File: src/rtl/serial_adder.sv
// serial_adder: bit-serial LSB-first adder, one full-adder cell, WIDTH cycles per operation.
module serial_adder #(
  parameter int WIDTH = 8
) (
  input  logic             clk,
  input  logic             rst_n,
  input  logic             start,
  input  logic [WIDTH-1:0] a,
  input  logic [WIDTH-1:0] b,
  input  logic             cin,
  output logic             busy,
  output logic             done,
  output logic [WIDTH-1:0] sum,
  output logic             cout
);
  localparam int CW = $clog2(WIDTH);
  typedef enum logic [1:0] {IDLE, RUN, DONE} state_t;
  state_t state, state_nx;
  logic [WIDTH-1:0] ra, rb, res;
  logic [CW-1:0] cnt;
  logic c, s, maj, last;
  assign s    = ra[0] ^ rb[0] ^ c;
  assign maj  = (ra[0] & rb[0]) | (ra[0] & c) | (rb[0] & c);
  assign last = cnt == CW'(WIDTH - 1);
  assign busy = state == RUN;
  assign done = state == DONE;
  always_comb begin
    state_nx = IDLE;
    state_nx = (state == RUN) ? (last ? DONE : RUN) : (start ? RUN : IDLE);
  end
  always_ff @(posedge clk or negedge rst_n)
    if (!rst_n) state <= IDLE;
    else state <= state_nx;
  // Operands are captured only on an accepted start; RUN shifts them out LSB first.
  always_ff @(posedge clk or negedge rst_n) begin
    if (!rst_n) begin
      ra   <= '0;
      rb   <= '0;
      res  <= '0;
      c    <= 1'b0;
      cnt  <= '0;
      sum  <= '0;
      cout <= 1'b0;
    end else if (state != RUN) begin
      if (start) begin
        ra  <= a;
        rb  <= b;
        c   <= cin;
        cnt <= '0;
      end
    end else begin
      ra  <= ra >> 1;
      rb  <= rb >> 1;
      c   <= maj;
      res <= {s, res[WIDTH-1:1]};
      cnt <= cnt + 1'b1;
      if (last) begin
        sum  <= {s, res[WIDTH-1:1]};
        cout <= maj;
      end
    end
  end
endmodule

File: config.mk
export PLATFORM = ihp-sg13g2
export DESIGN_NAME = serial_adder
export DESIGN_NICKNAME = d
export VERILOG_FILES = /design/src/rtl/serial_adder.sv
export SDC_FILE = /design/constraint.sdc
export NUM_CORES = 1
export LEC_CHECK = 0
export ABC_AREA = 1
export BUFFER_PORTS_ARGS = -buffer_cell sg13g2_buf_2
export CELL_PAD_IN_SITES_DETAIL_PLACEMENT = 0
export CELL_PAD_IN_SITES_GLOBAL_PLACEMENT = 1
export CORE_ASPECT_RATIO = 1.2
export CORE_MARGIN = 30
export CORE_UTILIZATION = 24
export CTS_BUF_LIST = sg13g2_buf_2
export DETAILED_ROUTE_END_ITERATION = 6
export GPL_ROUTABILITY_DRIVEN = 0
export PLACE_DENSITY = 0.56
export REMOVE_ABC_BUFFERS = 1
export SLEW_MARGIN = 5
export SYNTH_ARGS = -nofsm -noshare
export SYNTH_HDL_FRONTEND = slang
export SYNTH_SLANG_ARGS = --single-unit
File: constraint.sdc
create_clock -name clk -period 1.9 [get_ports clk]
set_clock_uncertainty 0.1 [all_clocks]
set_input_delay 0.19 -clock clk [delete_from_list [all_inputs] [get_ports clk]]
set_output_delay 0.19 -clock clk [all_outputs]
set_load 0.005 [all_outputs]
After elaboration in Yosys (flattened, before gate mapping)
Index checks and enable logic that the tools add are counted.

Reductions and logical operators: 1. Equality and inequality tests: 5. Bitwise gates (word level): 8. Muxes and demuxes: 11. $add $sub $neg: 1.

Operators with widths (number): 8-bit 2-to-1 mux (4); 3-bit 2-to-1 mux (2); 2-bit 2-to-1 mux (2); 3-bit by 1-bit adder with 3-bit output, second input constant (1); 1-bit bitwise AND (3); 3-bit equality test, second input constant (1); 1-bit 2-to-1 mux (3); 2-bit by 1-bit equality test with 1-bit output, second input constant (1); 2-bit equality test, second input constant (1); 2-bit by 1-bit inequality test with 1-bit output, second input constant (1); 2-bit inequality test, second input constant (1); 1-bit OR (2); 2-bit AND reduction (1); 1-bit XOR (2); 1-bit inverter (1).

Bits of input ports: 20. Output and inout port bits: 11. Register bits: 39.

Longest topological paths before layout
Gate-level depths: netlist of run 1.

Word-level depth: 4. Depth in mapped cells: 8. Mapped depth without buffers: 6.

Worst setup path after synthesis of run 1
OpenSTA, ideal clock, no wires.

Kind: register to register. Start point: register state[0]. End point: register sum[1]. Arrival time: 0.664 ns. Period minus slack after synthesis: 0.891 ns. Stages on the path, launching flop included: 8. Path slack: 1.009 ns. Required time: 1.674 ns. Cell sequence: dfrbpq_1 -> inv_2 -> nor2_2 -> buf_8 -> nand3_1 -> buf_4 -> buf_8 -> o21ai_1.

Word-level cells in the longest chain between the ends: 3.

RTL lines: start, declared (line 18) `state_t state, state_nx;`; start signal, assigned (line 33) `else state <= state_nx;`; 2-bit by 1-bit inequality test with 1-bit output (line 44) `end else if (state != RUN) begin`; 1-bit inverter (no line); 2-bit AND reduction (no line); end signal, assigned (line 58) `sum <= {s, res[WIDTH-1:1]};`; end, declared (line 13) `output logic [WIDTH-1:0] sum,`.

No other way between the ends. A chain may end at the register's enable or synchronous reset.

Final worst setup path of run 1
Start point: register state[0]. End point: output port busy.

Word-level cells in the longest chain between the ends: 1.

RTL lines: 2-bit by 1-bit equality test with 1-bit output (line 25) `assign busy = state == RUN;`; end, declared (line 11) `output logic busy,`.

No other way between the ends.

==> impl_metrics.env, run 1 <==
export IMPL_cts_sinks=38
export IMPL_grt_setup_unrepaired="false"
export IMPL_final_hold_viol_count=0
export IMPL_die_area_um2=30120
export IMPL_maxSlewViolCount=0
export IMPL_num_vias=1344
export IMPL_number_of_violations_reported_at_the_end_of_detailed_routing_iteration_0=38
export IMPL_clock_root_buffer="sg13g2_buf_2"
export IMPL_antenna_diode_count=0
export IMPL_wl_per_cell_um=24.25
export IMPL_status="finished clean"
export IMPL_crit_path_top_delay_cell="sg13g2_dfrbpq_1"
export IMPL_yosys_area_top_type_share_pct=60.32
export IMPL_synth_cell_types=17
export IMPL_route_layer_metal2_wl_um=3130
export IMPL_layout_drive_gt1_share_pct=17.96
export IMPL_totalNegativeSetupSlack_ns=0
export IMPL_initial_antenna_violation_count=0
export IMPL_timing_fmax_mhz=716.7
export IMPL_portBuffers=30
export IMPL_grt_pass1_vias=1419
export IMPL_cts_buffer_depth=2
export IMPL_static_leakage_power_nw=568.2
export IMPL_n_tap_cell=0
export IMPL_tritoncts="built"
export IMPL_post_cts_hold_buffer_count=2
export IMPL_syn_area_per_cell_um2=16.68
export IMPL_yosys_warnings=1
export IMPL_critical_path_depth=5
export IMPL_cts_htree_levels=3
export IMPL_global_route_usage_total_pct=2.867
export IMPL_maximum_net_fanout_on_the_critical_path=8
export IMPL_post_cts_repair_setup_buffers=0
export IMPL_cts_reportedPaths_clkPinSlew_ns=0.06
export IMPL_detail_route_drc_violations=0
export IMPL_tritoncts_num_buffers=9
export IMPL_syn_cell_area_um2=3086
export IMPL_grt_pass1_wl_um=9129
export IMPL_hold_slack_ns=0.01862
export IMPL_critical_path_cell_list="inv_2 > nor2_2 > buf_1 > buf_1 > buf_2"
export IMPL_cells_on_worst_hold_path=3
export IMPL_hold_path_class="in -> reg"
export IMPL_layout_min_cycle_time_ns=1.395
export IMPL_chip_height_um=184.2
export IMPL_worst_path_dominant_cell_family="buffers and inverters"
export IMPL_period_share_pct=73.44
export IMPL_path_common_cell="sg13g2_buf_1"
export IMPL_number_of_register_bits_inferred_by_synthesis=38
export IMPL_final_net_count=265
export IMPL_post_synth_top_area_cell="sg13g2_dfrbpq_1"
export IMPL_dieWidth_um=163.5
export IMPL_max_slew_headroom_at_the_worst_pin_pct=88.98
export IMPL_max_fanout_violation_count=0
export IMPL_globalRouteOverflowTotal=0
export IMPL_post_cts_resize_count=0
export IMPL_critical_path_buf_inv_count=4
export IMPL_post_synth_inst_count=185
export IMPL_routed_wl_metal3_um=2748
export IMPL_worstPathRequired_ns=1.61
export IMPL_ff2ff_path_depth=8
export IMPL_ioPinCount=31
export IMPL_timing_setup_critical_path_class="reg -> out"
export IMPL_fill_cell_instance_count_of_the_final_layout=857
export IMPL_most_common_library_cell_in_the_layout_ignoring_fill_and_taps="sg13g2_nand2_1"
export IMPL_most_common_layout_cells="sg13g2_nand2_1, sg13g2_buf_2, sg13g2_dfrbpq_1, sg13g2_nand3_1, sg13g2_buf_1"
export IMPL_vias_per_cell=5.486
export IMPL_number_of_max_capacitance_violations_reported=0
export IMPL_floorplan_row_count=32
export IMPL_pwr_density_cell_nw_per_um2=737.8
export IMPL_largest_net_degree_at_the_start_of_global_routing=9
export IMPL_vdd_ir_drop_max_uv=4004
export IMPL_antenna_violating_nets_remaining=0
export IMPL_fraction_of_the_yosys_area_taken_by_sequential_cells_pct=60.32
export IMPL_netlist_top_cells_area="sg13g2_dfrbpq_1, sg13g2_nand2_1, sg13g2_nand3_1"
export IMPL_floorplan_initialDensity_pct=24.72
export IMPL_totalWireLength_um=5941
export IMPL_cp_start_kind="flop"
export IMPL_post_dp_hpwl_um=4476
export IMPL_insertion_delay_ns=0.25
export IMPL_power_total_mw=2.663
export IMPL_area_growth_syn_to_layout_pct=16.93
export IMPL_drtPass1Iterations=4
export IMPL_worst_slew_pin_slew_ns=0.2763
export IMPL_max_stage_delay_ns=0.20
export IMPL_timing_critical_path_arrival_ns=1.11
export IMPL_core_area_um2=12480
export IMPL_metal4WireLength_um=62
export IMPL_worst_setup_path_end_kind="primary output"
export IMPL_setup_violations_final=0
[kinds of logic after synthesis]
logic type	share of synthesized area, %
AOI/OAI and AO/OA	7.172
buffers and inverters	7.995
and+or+nand+nor	24.51
DFF	60.32
[area by class of cell]
type                    count  area (µm²)  share of cell area [%]
flip-flops and latches     38        1862                   51.58
multi-input cells         118       978.0                   27.10
repair buffers             59       564.3                   15.64
inverters                  19       112.5                   3.117
clock buffers               9       81.65                   2.262
clock inverters             2       10.89                  0.3017
[registers in the layout, indices dropped and copies added (netlist names)]
name,flops
cout,1
cnt,3
state,2
rb,8
res,7
c,1
sum,8
ra,8
[synthesized netlist by cell type]
cell type / count
sg13g2_inv_2: 2
sg13g2_nand2_1: 49
sg13g2_a21oi_1: 7
sg13g2_o21ai_1: 16
sg13g2_dfrbpq_1: 38
sg13g2_inv_4: 1
sg13g2_nor3_1: 3
sg13g2_nor2b_1: 1
sg13g2_buf_8: 3
sg13g2_nand3_1: 33
sg13g2_buf_4: 1
sg13g2_nor2_1: 6
sg13g2_buf_2: 3
sg13g2_nor2_2: 2
sg13g2_a21o_1: 1
sg13g2_buf_1: 3
sg13g2_inv_1: 16
[stage by stage]
step / utilization, % / std cells / instance area, µm² / setup slack (ns)
global placement: 26.99 / 225 / 3369 / 0.7166
CTS: 27.99 / 238 / 3495 / 0.4578
floorplan: - / 175 / 2952 / 0.3401
finish: 28.91 / 245 / 3609 / 0.5046
global route: 28.91 / 245 / 3609 / 0.3537
detailed placement: 26.99 / 225 / 3369 / 0.6662
[worst reg2reg max path, stage by stage (launching register included)]
cell             delay, ns
sg13g2_dfrbpq_1       0.20
sg13g2_inv_2          0.03
sg13g2_nor2_2         0.11
sg13g2_buf_1          0.19
sg13g2_inv_2          0.06
sg13g2_buf_1          0.14
sg13g2_buf_1          0.15
sg13g2_nand3_1        0.06
sg13g2_nand3_1        0.06
[routing by layer]
layer | global-route usage [%] | vias up | part of all wire [%]
Metal2 | 6.644 | 581 | 53
Metal3 | 4.934 | 16 | 46
Metal1 | - | 747 | -
Metal5 | 0 | - | 0
Metal4 | 0.05972 | 0 | 1.0
[worst paths after layout]
kind	start	to	slack, ns
worst min-delay path	a[3]	ra[3]$_DFFE_PN0P_	0.02
worst max register to register	state[0]$_DFF_PN0_	ra[4]$_DFFE_PN0P_	0.69
max in group asynchronous	rst_n	rb[3]$_DFFE_PN0P_	1.17
min in group asynchronous	rst_n	ra[4]$_DFFE_PN0P_	0.07
worst min register to register	res[6]$_DFFE_PN0N_	res[5]$_DFFE_PN0N_	0.19
worst max-delay path	state[0]$_DFF_PN0_	busy	0.50
[power breakdown]
group          switching, mW  internal (mW)
combinational          0.420          0.285
sequential             0.115           1.57
clock                  0.174         0.0962
total                  0.708           1.95
Power figures use the tool's default switching activity.
==> inputs of run 2 (changes only) <==
Settings changed: ABC_AREA 1 to 0.
Clock period 1.9 ns to 1.2 ns, I/O delays scaled along.
==> run 2 against run 1 <==
Compared with the run above:
- clock power grew 56%
- via count shrank 14%
- combinational power grew 91%
- routed wire length shrank 10%
- sequential share of layout area shrank 3.4 points
- largest cell class unchanged
- sequential power grew 62%
- die area grew 0.30%
- synthesized area grew 0.47%
- flip-flop and latch count is the same
- non-clock buffer count grew 15
- highest routed layer is now Metal3
- final cell count shrank 9.0%
- total power grew 69%
==> impl_metrics.env, run 2 <==
export IMPL_status="finished clean"
export IMPL_drtPass1Iterations=2
export IMPL_floorplan_row_count=32
export IMPL_synth_top_cells_by_count="sg13g2_dfrbpq_1, sg13g2_a21oi_1, sg13g2_mux2_1, sg13g2_nand2_1"
export IMPL_max_fanout_violation_count=0
export IMPL_syn_area_per_cell_um2=21.09
export IMPL_maxSlewViolCount=0
export IMPL_most_common_layout_cells="sg13g2_buf_2, sg13g2_dfrbpq_1, sg13g2_mux2_1, sg13g2_a21oi_1, sg13g2_dlygate4sd3_1"
export IMPL_area_growth_syn_to_layout_pct=24.69
export IMPL_grt_pass1_vias=1305
export IMPL_vdd_ir_drop_max_uv=4620
export IMPL_fill_cell_instance_count_of_the_final_layout=835
export IMPL_antenna_violating_nets_remaining=0
export IMPL_hold_slack_ns=0.06339
export IMPL_final_net_count=243
export IMPL_clock_root_buffer="sg13g2_buf_2"
export IMPL_dieWidth_um=163.8
export IMPL_number_of_max_capacitance_violations_reported=0
export IMPL_insertion_delay_ns=0.24
export IMPL_hold_path_class="in -> reg"
export IMPL_initial_antenna_violation_count=0
export IMPL_largest_registers="ra (8), rb (8), sum (8)"
export IMPL_period_share_pct=89.91
export IMPL_post_dp_hpwl_um=4033
export IMPL_route_layer_metal2_wl_um=2696
export IMPL_pwr_density_cell_nw_per_um2=1164
export IMPL_cts_reportedPaths_clkPinSlew_ns=0.06
export IMPL_most_common_library_cell_in_the_layout_ignoring_fill_and_taps="sg13g2_buf_2"
export IMPL_metal4WireLength_um=0
export IMPL_n_tap_cell=0
export IMPL_maximum_net_fanout_on_the_critical_path=8
export IMPL_final_hold_viol_count=0
export IMPL_yosysMostFrequentCell="sg13g2_dfrbpq_1"
export IMPL_cts_sinks=38
export IMPL_synth_simple_gate_area_share_pct=11.41
export IMPL_number_of_register_bits_inferred_by_synthesis=38
export IMPL_worst_slew_pin_slew_ns=0.1987
export IMPL_num_vias=1160
export IMPL_synth_xor_xnor_area_share_pct=1.404
export IMPL_totalWireLength_um=5337
export IMPL_floorplan_initialDensity_pct=24.84
export IMPL_setup_violations_final=0
export IMPL_cts_htree_levels=3
export IMPL_seqCellArea_um2=1862
export IMPL_grt_pass1_wl_um=8467
export IMPL_detail_route_drc_violations=0
export IMPL_syn_cell_area_um2=3101
export IMPL_post_synth_top_area_cell="sg13g2_dfrbpq_1"
export IMPL_timing_fmax_mhz=926.9
export IMPL_antenna_diode_count=0
export IMPL_layout_drive_gt1_share_pct=23.77
export IMPL_cp_start_kind="flop"
export IMPL_totalNegativeSetupSlack_ns=0
export IMPL_worst_setup_path_end_kind="primary output"
export IMPL_routed_wl_metal3_um=2641
export IMPL_die_area_um2=30220
export IMPL_number_of_violations_reported_at_the_end_of_detailed_routing_iteration_0=32
export IMPL_layout_min_cycle_time_ns=1.079
export IMPL_timing_critical_path_arrival_ns=0.86
export IMPL_core_area_um2=12480
export IMPL_largest_net_degree_at_the_start_of_global_routing=9
export IMPL_global_route_usage_total_pct=2.590
export IMPL_wl_per_cell_um=23.93
export IMPL_fraction_of_the_yosys_area_taken_by_sequential_cells_pct=60.04
export IMPL_cts_buffer_depth=2
export IMPL_post_synth_mux_area_share_pct=11.76
export IMPL_yosys_area_top_type_share_pct=60.04
export IMPL_globalRouteOverflowTotal=0
export IMPL_timing_setup_critical_path_class="reg -> out"
export IMPL_tritoncts="built"
export IMPL_max_slew_headroom_at_the_worst_pin_pct=92.08
export IMPL_portBuffers=30
export IMPL_netlist_top_cells_area="sg13g2_dfrbpq_1, sg13g2_mux2_1, sg13g2_a21oi_1"
export IMPL_synthFlopType="sg13g2_dfrbpq_1"
export IMPL_grt_setup_unrepaired="false"
export IMPL_vias_per_cell=5.202
export IMPL_static_leakage_power_nw=558.6
export IMPL_post_synth_inst_count=147
export IMPL_chip_height_um=184.5
export IMPL_synth_cell_types=19
export IMPL_largest_family_of_logic_cells_by_synthesized_area="multiplexers"
export IMPL_ioPinCount=31
export IMPL_yosys_warnings=1
export IMPL_worstPathRequired_ns=0.98
export IMPL_synth_compound_area_share_pct=9.947
export IMPL_multiInputGateArea_um2=1071
export IMPL_postLayoutCoreUtil_pct=30.97
export IMPL_tritoncts_num_buffers=9
==> run 2: critical path, cell delays in order (launching register included) <==
cell,delay (ns)
sg13g2_dfrbpq_1,0.19
sg13g2_nand2b_2,0.12
sg13g2_inv_4,0.04
sg13g2_buf_8,0.08
sg13g2_buf_4,0.11
sg13g2_buf_2,0.08
==> run 2: cell families after synthesis <==
family                    after synthesis
xor gates and xnor gates                3
DFF                                    38
buffers and inverters                  11
and+or+nand+nor                        41
AOI/OAI and AO/OA                      34
muxes                                  20
==> run 2: routing by layer <==
layer	vias to the layer above	global-route usage [%]	part of all wire [%]
Metal3	0	4.618	49
Metal1	682	-	-
Metal4	0	0	0
Metal2	478	5.852	51
Metal5	-	0	0
==> run 2: what timing repair did <==
action | CTS | global route
hold endpoints to repair | 20 | 1
endpoints found under the setup margin | 1 | 2
cloned | 0 | 0
hold buffers | 17 | 1
pin swaps | 0 | 1
gates resized for setup | 0 | 1
setup buffers | 1 | 3
==> run 2: cell type report <==
cell class / count / area share [%]
clock buffers: 9 / 2.112
clock inverters: 2 / 0.2816
multi-input cells: 98 / 27.69
inverters: 2 / 0.4223
repair buffers: 74 / 21.35
flip-flops and latches: 38 / 48.15
==> run 2: through the flow <==
step / power [mW] / setup WS [ns] / cells / instance area, µm²
3_3_place_gp: 4.057 / 0.1164 / 190 / 3444
4_1_cts: 4.538 / 0.01535 / 219 / 3823
3_5_place_dp: 4.066 / 0.1060 / 190 / 3444
2_1_floorplan: 3.544 / 0.01741 / 138 / 2948
6_report: 4.500 / 0.1211 / 223 / 3866
5_1_grt: 4.771 / 0.03466 / 223 / 3866
==> run 2: final timing paths <==
path,endpoint,cells after the start,from,slack [ns]
setup / recovery,busy,5,state[1]$_DFF_PN0_,0.12
hold / removal,c$_DFFE_PN0P_,3,cin,0.06
setup reg to reg,cnt[1]$_DFFE_PN0P_,5,state[1]$_DFF_PN0_,0.12
hold reg to reg,ra[3]$_DFFE_PN0P_,2,ra[4]$_DFFE_PN0P_,0.19
max in group asynchronous,res[1]$_DFFE_PN0N_,4,rst_n,0.29
min in group asynchronous,sum[7]$_DFFE_PN0P_,2,rst_n,0.36
==> run 2: power by group <==
part           total (mW)  switching, mW  internal [mW]
sequential           2.73          0.201           2.53
clock               0.422          0.269          0.153
combinational        1.35          0.538          0.810
total                4.50           1.01           3.49
